==> src/rtl/pwm_capture.sv <==
// PWM capture: reports high time and period of pwm_in in clk cycles once per period,
// with stuck-0/1 detection on timeout. Define PWM_CAP_FILTER_EN to add a glitch filter.
module pwm_capture #(
  parameter int               WIDTH    = 16,
  parameter logic [WIDTH-1:0] TIMEOUT  = 16'd60000,
  parameter int               FILT_LEN = 4
) (
  input  logic             clk,
  input  logic             rst,
  input  logic             pwm_in,
  output logic [WIDTH-1:0] duty_cnt,
  output logic [WIDTH-1:0] period_cnt,
  output logic             valid,
  output logic             stuck,
  output logic             stuck_level
);

  typedef enum logic {IDLE, MEAS} state_t;

  localparam logic [WIDTH-1:0] MAXV = '1;
  localparam logic [WIDTH-1:0] ONE  = WIDTH'(1);

  state_t           state;
  state_t           state_next;
  logic             s0;
  logic             s1;
  logic             lvl;
  logic             lvl_d;
  logic             rise;
  logic             publish;
  logic             timeout_fire;
  logic [WIDTH-1:0] tot;
  logic [WIDTH-1:0] hi;

  always_ff @(posedge clk) begin
    if (rst) begin
      s0    <= 1'b0;
      s1    <= 1'b0;
      lvl_d <= 1'b0;
    end else begin
      s0    <= pwm_in;
      s1    <= s0;
      lvl_d <= lvl;
    end
  end

`ifdef PWM_CAP_FILTER_EN
  localparam int FW = $clog2(FILT_LEN + 1);

  logic          filt;
  logic [FW-1:0] filt_cnt;

  // The filtered level follows s1 only after FILT_LEN consecutive disagreeing samples
  always_ff @(posedge clk) begin
    if (rst) begin
      filt     <= 1'b0;
      filt_cnt <= '0;
    end else if (s1 != filt) begin
      if (filt_cnt == FW'(FILT_LEN - 1)) begin
        filt     <= s1;
        filt_cnt <= '0;
      end else begin
        filt_cnt <= filt_cnt + 1'b1;
      end
    end else begin
      filt_cnt <= '0;
    end
  end

  assign lvl = filt;
`else
  // FILT_LEN only matters when the filter is built in
  logic unused_filt_len;
  assign unused_filt_len = (FILT_LEN > 0);
  assign lvl = s1;
`endif

  assign rise = lvl & ~lvl_d;

  // The rise cycle is the first high cycle of the new period, hence the load of 1
  always_ff @(posedge clk) begin
    if (rst) begin
      tot <= '0;
      hi  <= '0;
    end else if (rise) begin
      tot <= ONE;
      hi  <= ONE;
    end else begin
      if (tot != MAXV) tot <= tot + ONE;
      if (lvl && (hi != MAXV)) hi <= hi + ONE;
    end
  end

  always_ff @(posedge clk) begin
    if (rst) state <= IDLE;
    else     state <= state_next;
  end

  always_comb begin
    state_next   = state;
    publish      = 1'b0;
    timeout_fire = 1'b0;
    case (state)
      IDLE: begin
        if (rise) begin
          state_next = MEAS;
        end else if ((tot == TIMEOUT) && !stuck) begin
          timeout_fire = 1'b1;
        end
      end
      MEAS: begin
        if (rise) begin
          publish = 1'b1;
        end else if (tot == TIMEOUT) begin
          state_next   = IDLE;
          timeout_fire = !stuck;
        end
      end
      default: state_next = IDLE;
    endcase
  end

  // Reported values only move on the cycle valid is high
  always_ff @(posedge clk) begin
    if (rst) begin
      duty_cnt    <= '0;
      period_cnt  <= '0;
      valid       <= 1'b0;
      stuck       <= 1'b0;
      stuck_level <= 1'b0;
    end else begin
      valid <= publish | timeout_fire;
      if (publish) begin
        duty_cnt   <= hi;
        period_cnt <= tot;
        stuck      <= 1'b0;
      end else if (timeout_fire) begin
        duty_cnt    <= lvl ? TIMEOUT : '0;
        period_cnt  <= TIMEOUT;
        stuck       <= 1'b1;
        stuck_level <= lvl;
      end
    end
  end

endmodule
==> config.mk <==
export PLATFORM = ihp-sg13g2
export DESIGN_NAME = pwm_capture
export DESIGN_NICKNAME = d
export VERILOG_FILES = /design/src/rtl/pwm_capture.sv
export SDC_FILE = /design/constraint.sdc
export NUM_CORES = 1
export LEC_CHECK = 0
export BUFFER_PORTS_ARGS = -buffer_cell sg13g2_buf_1
export CAP_MARGIN = 20
export CORE_UTILIZATION = 45
export DETAILED_ROUTE_END_ITERATION = 10
export PLACE_DENSITY_LB_ADDON = 0.1
export SETUP_SLACK_MARGIN = 0.4
export SLEW_MARGIN = 40
export SYNTH_ARGS = -nofsm -noshare
export SYNTH_HDL_FRONTEND = slang
export SYNTH_SLANG_ARGS = --single-unit
==> constraint.sdc <==
create_clock -name clk -period 1.2 [get_ports clk]
set_input_delay 0.12 -clock clk [delete_from_list [all_inputs] [get_ports clk]]
set_output_delay 0.12 -clock clk [all_outputs]
set_load 0.02 [all_outputs]
==> results of run 1 <==
## cell families after synthesis
kind of cell,share of synthesized area
AND/OR/NAND/NOR,0.2347
multiplexers,0.02252
flip-flops,0.5396
AO/OA/AOI/OAI,0.1607
buffers and inverters,0.04138
other,0.001126
## power groups by stage
stage	Clock (uW)	Combinational, uW	Sequential [uW]
after floorplan	0	112	3270
after global placement	0	130	3270
after detailed placement	0	130	3270
after CTS	1800	157	3240
after global routing	1920	211	3240
final	1790	193	3240
## routing by layer
metal	global-route usage	wire (um)	share of wire
Metal4	0.002293	667	0.044
Metal2	0.2001	7900	0.52
Metal3	0.1301	6525	0.43
Metal5	0	19	0.0013
## layout by cell type (no fill, tap or decap), types with 4 or more instances in the layout
| master | synthesis | layout |
|---|---|---|
| sg13g2_buf_2 | 5 | 60 |
| sg13g2_nor3_2 | 2 | 19 |
| sg13g2_nor4_2 | 3 | 7 |
| sg13g2_o21ai_1 | 40 | 40 |
| sg13g2_and2_1 | 38 | 35 |
| sg13g2_a22oi_1 | 7 | 7 |
| sg13g2_and4_1 | 4 | 4 |
| sg13g2_tiehi | 1 | 71 |
| sg13g2_inv_1 | 18 | 27 |
| sg13g2_mux2_1 | 8 | 8 |
| sg13g2_nand2_1 | 30 | 27 |
| sg13g2_buf_8 | 0 | 44 |
| sg13g2_dfrbpq_2 | 0 | 34 |
| sg13g2_buf_4 | 0 | 8 |
| sg13g2_a21oi_1 | 61 | 41 |
| sg13g2_nand3_1 | 11 | 11 |
| sg13g2_a21oi_2 | 1 | 21 |
| sg13g2_dfrbpq_1 | 71 | 37 |
| sg13g2_nor2b_1 | 8 | 6 |
| sg13g2_buf_1 | 17 | 100 |
| sg13g2_nor2_2 | 0 | 6 |
| sg13g2_nand4_1 | 7 | 7 |
| sg13g2_nor2_1 | 21 | 15 |
## layout make-up
cell class / count / area [um^2]
clock buffer: 23 / 435.5
multi-input combinational: 281 / 3017
timing repair buffer: 192 / 2096
inverter: 18 / 97.98
clock inverter: 9 / 48.99
fill: 606 / 4199
tie: 71 / 515.3
sequential: 71 / 3540
## worst max-delay path, stage by stage (launching register included)
cell and delay (ps):
sg13g2_dfrbpq_1 180, sg13g2_or4_1 230, sg13g2_or4_1 250, sg13g2_buf_2 120
sg13g2_buf_8 90, sg13g2_o21ai_1 130, sg13g2_a21oi_1 90
## worst min-delay path by stage
stage | to | slack [ps] | cells past startpoint
2_1_floorplan | s0 | 210 | 1
3_5_place_dp | lvl | 250 | 1
5_1_grt | tot[0] | 20 | 2
4_1_cts | tot[0] | 20 | 2
6_report | tot[0] | 30 | 2
3_3_place_gp | lvl | 260 | 1
## per-stage QoR
step	utilization	hold WS (ps)	cells	cell area, um^2	TNS (ps)
finish	0.6990	25.22	665	9751	0
detailed placement	0.5529	252.3	544	7713	0
global route	0.6990	20.89	665	9751	-330.5
floorplan	-	210.1	463	7220	0
global placement	0.5529	256.1	544	7713	0
CTS	0.6419	16.55	641	8954	0
## cells in the mapped netlist, types with 5 or more instances
| library cell | n |
|---|---|
| sg13g2_nand3_1 | 11 |
| sg13g2_mux2_1 | 8 |
| sg13g2_and2_1 | 38 |
| sg13g2_buf_2 | 5 |
| sg13g2_nor2_1 | 21 |
| sg13g2_nor2b_1 | 8 |
| sg13g2_dfrbpq_1 | 71 |
| sg13g2_nand4_1 | 7 |
| sg13g2_inv_1 | 18 |
| sg13g2_buf_1 | 17 |
| sg13g2_a22oi_1 | 7 |
| sg13g2_o21ai_1 | 40 |
| sg13g2_nor3_1 | 20 |
| sg13g2_a21oi_1 | 61 |
| sg13g2_nand2_1 | 30 |
## state kept, by name, summed over array words and instances, names as in the netlist
name,count
period_cnt,16
stuck,1
stuck_level,1
s0,1
hi,16
lvl_d,1
state,1
tot,16
valid,1
lvl,1
duty_cnt,16
## timing repair
item                       in CTS  in global routing
hold endpoints to repair        1                  0
resized for setup              51                119
setup endpoints to repair      69                101
setup buffers                  64                 24
gates cloned                    0                  0
hold buffers                    1                  0
pin swaps                      53                 57
==> metrics.txt, run 1 <==
# TYPE chip_impl_metric gauge
chip_impl_metric{name="synth.yosys.seq_area_share",unit=""} 0.5396
chip_impl_metric{name="core.rowCount",unit=""} 31
chip_impl_metric{name="finClkSkew",unit="ps"} 18.37
chip_impl_metric{name="reg2reg_setup_slack",unit="ps"} 2
chip_impl_metric{name="fin_total_pwr",unit="uW"} 5219
chip_impl_metric{name="cell_internal_pwr",unit="uW"} 4388
chip_impl_info{name="hold_path.startpoint",value="rst"} 1
chip_impl_metric{name="nWellTaps",unit=""} 0
chip_impl_metric{name="detail_route.first_pass.iterations",unit=""} 5
chip_impl_info{name="worst-setup-path-type",value="reg2reg"} 1
chip_impl_info{name="tritoncts",value="built"} 1
chip_impl_info{name="setup_repair_after_global_routing_missed_its_margin",value="yes"} 1
chip_impl_metric{name="timing.critical_path.arrival",unit="ps"} 1420
chip_impl_metric{name="worstMarginPinSlew",unit="ps"} 204.0
chip_impl_metric{name="globalRoute.totalOverflow",unit=""} 0
chip_impl_info{name="setup.worst_path.end",value="duty_cnt[1]"} 1
chip_impl_metric{name="p_clk_frac",unit=""} 0.342
chip_impl_metric{name="post-synth-top-area-fraction",unit=""} 0.5396
chip_impl_metric{name="timing.final.crit_share",unit=""} 0.9980
chip_impl_metric{name="start_util",unit=""} 0.4621
chip_impl_metric{name="clock_path_buffers",unit=""} 2
chip_impl_metric{name="number_of_nets_in_the_final_layout",unit=""} 655
chip_impl_metric{name="path_clk_slew",unit="ps"} 40
chip_impl_metric{name="coreArea",unit="mm^2"} 0.01395
chip_impl_metric{name="switching_share",unit=""} 0.1591
chip_impl_metric{name="syn_inst",unit=""} 393
chip_impl_metric{name="p_switching",unit="uW"} 830.5
chip_impl_metric{name="area_delta_synth_final",unit="%"} 51.25
chip_impl_metric{name="portBuffers",unit=""} 37
chip_impl_metric{name="numCtsBuffers",unit=""} 17
chip_impl_info{name="post_synth_main_area_contributors",value="sg13g2_dfrbpq_1 (54%), sg13g2_a21oi_1 (8.6%), sg13g2_o21ai_1 (5.6%)"} 1
chip_impl_info{name="run_status",value="complete, but fails checks"} 1
chip_impl_metric{name="irDropWorstVdd",unit="mV"} 11.73
chip_impl_metric{name="cap_violations",unit=""} 0
chip_impl_info{name="critical_path.reg2reg.endpoint",value="duty_cnt[1]"} 1
chip_impl_info{name="sort_of_element_at_the_end_of_the_critical_path",value="flip-flop"} 1
chip_impl_metric{name="worst_slack",unit="ps"} 2.411
chip_impl_info{name="timing.hold.worst.class",value="in2reg"} 1
chip_impl_metric{name="design.portCount",unit=""} 38
chip_impl_metric{name="place_ws",unit="ps"} 17.79
chip_impl_metric{name="grt.total_usage",unit=""} 0.08108
chip_impl_metric{name="yosys_register_bits",unit=""} 71
chip_impl_metric{name="pwr-share-comb",unit=""} 0.037
chip_impl_info{name="timing.rr.start",value="tot[3]"} 1
chip_impl_metric{name="seq_power_share",unit=""} 0.621
chip_impl_metric{name="drv_fanout",unit=""} 1
chip_impl_metric{name="period_minus_slack",unit="ps"} 1198
chip_impl_metric{name="wire_per_inst",unit="um"} 22.72
chip_impl_metric{name="global_route_wire_length_before_repair",unit="um"} 22150
chip_impl_metric{name="synth.distinct_cells",unit=""} 29
chip_impl_metric{name="crit_required",unit="ps"} 1420
chip_impl_metric{name="dieArea",unit="mm^2"} 0.02393
chip_impl_metric{name="cellLeakagePower",unit="uW"} 0.3443
chip_impl_metric{name="per_instance_average_area_after_synthesis",unit="um^2"} 16.40
chip_impl_info{name="crit_path_start_kind",value="flip-flop"} 1
chip_impl_info{name="synth_top_area_cell",value="sg13g2_dfrbpq_1"} 1
chip_impl_metric{name="htree_levels",unit=""} 4
chip_impl_metric{name="via_per_inst",unit=""} 5.600
chip_impl_metric{name="yosysWarnings",unit=""} 1
chip_impl_metric{name="grt_max_degree",unit=""} 17
chip_impl_metric{name="detail_route.wirelength",unit="um"} 15110
chip_impl_metric{name="initialDrtViolationCount",unit=""} 223
chip_impl_metric{name="worstRegToRegCells",unit=""} 6
chip_impl_metric{name="die-width",unit="um"} 154.7
chip_impl_metric{name="vias_in_the_first_global_route",unit=""} 3634
chip_impl_metric{name="final_layout_size_suffix_gt1_frac",unit=""} 0.3173
chip_impl_metric{name="numClockSinks",unit=""} 71
chip_impl_metric{name="dr_total_vias",unit=""} 3724
chip_impl_metric{name="crit_path_max_fanout",unit=""} 8
chip_impl_metric{name="finalWeightedCongestion",unit=""} 0.4461
chip_impl_info{name="ys_dominant_reg_cell",value="sg13g2_dfrbpq_1"} 1
chip_impl_metric{name="worstSkewPairLatency",unit="ps"} 340
chip_impl_metric{name="die-height",unit="um"} 154.7
chip_impl_metric{name="syn_area",unit="mm^2"} 0.006447
chip_impl_metric{name="p_per_area",unit="mW/mm^2"} 535.2
chip_impl_info{name="violations",value="fanout limit"} 1
chip_impl_metric{name="initial_antenna_violation_count",unit=""} 0
chip_impl_metric{name="finalSetupViolCount",unit=""} 0
chip_impl_metric{name="hpwlAfterDp",unit="um"} 9390
chip_impl_metric{name="slew_violations",unit=""} 0
chip_impl_info{name="startpoint",value="tot[3]"} 1
chip_impl_metric{name="max-slew-margin-rel",unit=""} 0.9186
chip_impl_metric{name="final_antenna_violating_net_count",unit=""} 0
chip_impl_metric{name="num_antenna_cells",unit=""} 0
chip_impl_metric{name="final_hold_viol_count",unit=""} 0
chip_impl_metric{name="drc",unit=""} 0
chip_impl_info{name="clock-root-buffer",value="sg13g2_buf_4"} 1
chip_impl_metric{name="fmax",unit="MHz"} 835.0
No activity file was read; power rests on OpenSTA's default activity.
==> run 2: changes to the inputs <==
--- a/config.mk
+++ b/config.mk
@@ -9,9 +9,10 @@
 export CAP_MARGIN = 20
 export CORE_UTILIZATION = 45
 export DETAILED_ROUTE_END_ITERATION = 10
-export PLACE_DENSITY_LB_ADDON = 0.1
+export PLACE_DENSITY = 0.8
 export SETUP_SLACK_MARGIN = 0.4
 export SLEW_MARGIN = 40
 export SYNTH_ARGS = -nofsm -noshare
 export SYNTH_HDL_FRONTEND = slang
 export SYNTH_SLANG_ARGS = --single-unit
+export TNS_END_PERCENT = 1
==> run 2 against run 1 <==
Net effect: the flow still finishes with violations (fanout limit); global-route usage is 0.45 points lower; die area is the same; combinational power down 7%; final cell count is 8.9% lower; final area decreased by 9.6%; register-to-register slack is essentially flat.
==> metrics.txt, run 2 (synthesis gave the netlist of run 1 again) <==
# TYPE chip_impl_metric gauge
chip_impl_metric{name="max-slew-margin-rel",unit=""} 0.9053
chip_impl_metric{name="slew_violations",unit=""} 0
chip_impl_metric{name="start_util",unit=""} 0.4621
chip_impl_metric{name="p_switching",unit="uW"} 777.9
chip_impl_metric{name="final_antenna_violating_net_count",unit=""} 0
chip_impl_info{name="clock-root-buffer",value="sg13g2_buf_4"} 1
chip_impl_metric{name="numClockSinks",unit=""} 71
chip_impl_metric{name="finalSetupViolCount",unit=""} 0
chip_impl_metric{name="grt_max_degree",unit=""} 17
chip_impl_metric{name="worstSkewPairLatency",unit="ps"} 340
chip_impl_metric{name="finClkSkew",unit="ps"} 8.050
chip_impl_metric{name="timing.final.crit_share",unit=""} 0.9951
chip_impl_metric{name="vias_in_the_first_global_route",unit=""} 3416
chip_impl_info{name="timing.rr.start",value="tot[3]"} 1
chip_impl_metric{name="htree_levels",unit=""} 4
chip_impl_metric{name="grt.total_usage",unit=""} 0.07658
chip_impl_metric{name="wire_per_inst",unit="um"} 22.02
chip_impl_metric{name="global_route_wire_length_before_repair",unit="um"} 21150
chip_impl_metric{name="num_antenna_cells",unit=""} 0
chip_impl_info{name="crit_path_start_kind",value="flip-flop"} 1
chip_impl_metric{name="ff_latch_area",unit="mm^2"} 0.003507
chip_impl_metric{name="path_clk_slew",unit="ps"} 30
chip_impl_info{name="timing.hold.worst.class",value="in2reg"} 1
chip_impl_metric{name="detail_route.first_pass.iterations",unit=""} 4
chip_impl_info{name="hold_end",value="tot[5]"} 1
chip_impl_metric{name="p_per_area",unit="mW/mm^2"} 578.7
chip_impl_metric{name="via_per_inst",unit=""} 5.667
chip_impl_metric{name="cap_violations",unit=""} 0
chip_impl_metric{name="numCtsBuffers",unit=""} 17
chip_impl_metric{name="drv_fanout",unit=""} 1
chip_impl_metric{name="holdPathStages",unit=""} 4
chip_impl_metric{name="cell_internal_pwr",unit="uW"} 4321
chip_impl_metric{name="portBuffers",unit=""} 37
chip_impl_metric{name="core.rowCount",unit=""} 31
chip_impl_metric{name="number_of_nets_in_the_final_layout",unit=""} 602
chip_impl_metric{name="globalRoute.totalOverflow",unit=""} 0
chip_impl_metric{name="period_minus_slack",unit="ps"} 1194
chip_impl_metric{name="crit_path_max_fanout",unit=""} 7
chip_impl_metric{name="area_delta_synth_final",unit="%"} 36.67
chip_impl_metric{name="timing.critical_path.arrival",unit="ps"} 1400
chip_impl_info{name="layout_commonest_cell",value="sg13g2_tiehi"} 1
chip_impl_info{name="setup_repair_after_global_routing_missed_its_margin",value="yes"} 1
chip_impl_metric{name="hold_ws",unit="ps"} 102.1
chip_impl_metric{name="fin_cells",unit=""} 606
chip_impl_metric{name="initial_antenna_violation_count",unit=""} 0
chip_impl_metric{name="crit_required",unit="ps"} 1400
chip_impl_metric{name="detail_route.wirelength",unit="um"} 13340
chip_impl_metric{name="seq_power_share",unit=""} 0.635
chip_impl_metric{name="initialDrtViolationCount",unit=""} 268
chip_impl_metric{name="nWellTaps",unit=""} 0
chip_impl_metric{name="fmax",unit="MHz"} 837.4
chip_impl_info{name="critical_path.reg2reg.endpoint",value="duty_cnt[13]"} 1
chip_impl_metric{name="final_standard_cell_area_without_fillers",unit="mm^2"} 0.008811
chip_impl_metric{name="die-width",unit="um"} 154.7
chip_impl_metric{name="multi_input_comb_area",unit="mm^2"} 0.002883
chip_impl_metric{name="clock_path_buffers",unit=""} 2
chip_impl_metric{name="finalWeightedCongestion",unit=""} 0.4764
chip_impl_info{name="run_status",value="complete, but fails checks"} 1
chip_impl_info{name="sort_of_element_at_the_end_of_the_critical_path",value="flip-flop"} 1
chip_impl_metric{name="fin_total_pwr",unit="uW"} 5099
chip_impl_metric{name="cellLeakagePower",unit="uW"} 0.3832
chip_impl_metric{name="n_fill_cell",unit=""} 668
chip_impl_metric{name="irDropWorstVdd",unit="mV"} 12.64
chip_impl_metric{name="coreArea",unit="mm^2"} 0.01395
chip_impl_metric{name="drc",unit=""} 0
chip_impl_metric{name="design.portCount",unit=""} 38
chip_impl_info{name="worst-setup-path-type",value="reg2reg"} 1
chip_impl_metric{name="worstMarginPinSlew",unit="ps"} 237.4
chip_impl_info{name="mostFrequentLayoutCells",value="sg13g2_tiehi (71), sg13g2_buf_1 (66), sg13g2_buf_2 (56), sg13g2_dfrbpq_1 (55), sg13g2_a21oi_1 (51)"} 1
chip_impl_metric{name="final_hold_viol_count",unit=""} 0
chip_impl_metric{name="dr_total_vias",unit=""} 3434
chip_impl_info{name="violations",value="fanout limit"} 1
chip_impl_info{name="hold_path.startpoint",value="rst"} 1
chip_impl_metric{name="reg2reg_setup_slack",unit="ps"} 6
chip_impl_metric{name="pwr-share-comb",unit=""} 0.035
chip_impl_metric{name="dieArea",unit="mm^2"} 0.02393
chip_impl_metric{name="placement.cell_area",unit="mm^2"} 0.007753
chip_impl_metric{name="p_clk_frac",unit=""} 0.330
chip_impl_metric{name="final_layout_size_suffix_gt1_frac",unit=""} 0.2393
chip_impl_metric{name="placed_cells",unit=""} 564
chip_impl_metric{name="worstRegToRegCells",unit=""} 6
chip_impl_metric{name="switching_share",unit=""} 0.1526
chip_impl_metric{name="hpwlAfterDp",unit="um"} 9659
chip_impl_metric{name="die-height",unit="um"} 154.7
chip_impl_info{name="tritoncts",value="built"} 1
-- run 2: area by class of cell --
cell class              count  area share
repair buffers            139      0.1551
flip-flops and latches     71      0.3981
clock buffers              17     0.04448
clock inverters             9    0.005560
tie cells                  71     0.05848
inverters                  18     0.01112
multi-input cells         281      0.3272
-- run 2: timing repair --
action / in CTS / in global routing
pin swaps: 14 / 67
gates resized for setup: 22 / 92
hold endpoints to repair: 1 / 0
hold buffers: 1 / 0
setup endpoints to repair: 70 / 101
setup buffers: 13 / 2
-- run 2: stage by stage --
step / util / setup slack (ps) / setup TNS [ps]
after global routing: 0.6316 / -62.29 / -456.6
after CTS: 0.6052 / 104.7 / 0
after global placement: 0.5558 / 50.15 / 0
after floorplan: - / 86.62 / 0
final: 0.6316 / 5.861 / 0
after detailed placement: 0.5558 / 14.51 / 0
-- run 2: critical path, stage by stage (launching register included) --
cell and delay, ps:
sg13g2_dfrbpq_2 190, sg13g2_or4_1 230, sg13g2_or4_1 240, sg13g2_buf_8 110, sg13g2_buf_8 80, sg13g2_o21ai_1 110
sg13g2_a21oi_1 100
-- run 2: worst max-delay path by stage --
stage	slack, ps	end	from
after floorplan	90	period_cnt[11]	tot[15]
after global placement	50	tot[14]	tot[1]
after detailed placement	10	tot[10]	tot[11]
after CTS	100	duty_cnt[5]	tot[7]
after global routing	-60	duty_cnt[13]	tot[4]
final	6	duty_cnt[13]	tot[3]
-- run 2: power groups by stage --
stage / registers (uW) / logic [uW] / clock network, uW
3_5_place_dp: 3260 / 133 / 0
3_3_place_gp: 3260 / 130 / 0
6_report: 3240 / 180 / 1680
5_1_grt: 3230 / 199 / 1820
4_1_cts: 3230 / 163 / 1710
2_1_floorplan: 3260 / 95.5 / 0
-- run 2: routing by layer --
layer	vias up	global-route usage	routed length, um
Metal5	-	0	23
Metal4	3	0	716
Metal3	110	0.1105	5370
Metal2	1529	0.2073	7233
Metal1	1792	-	-
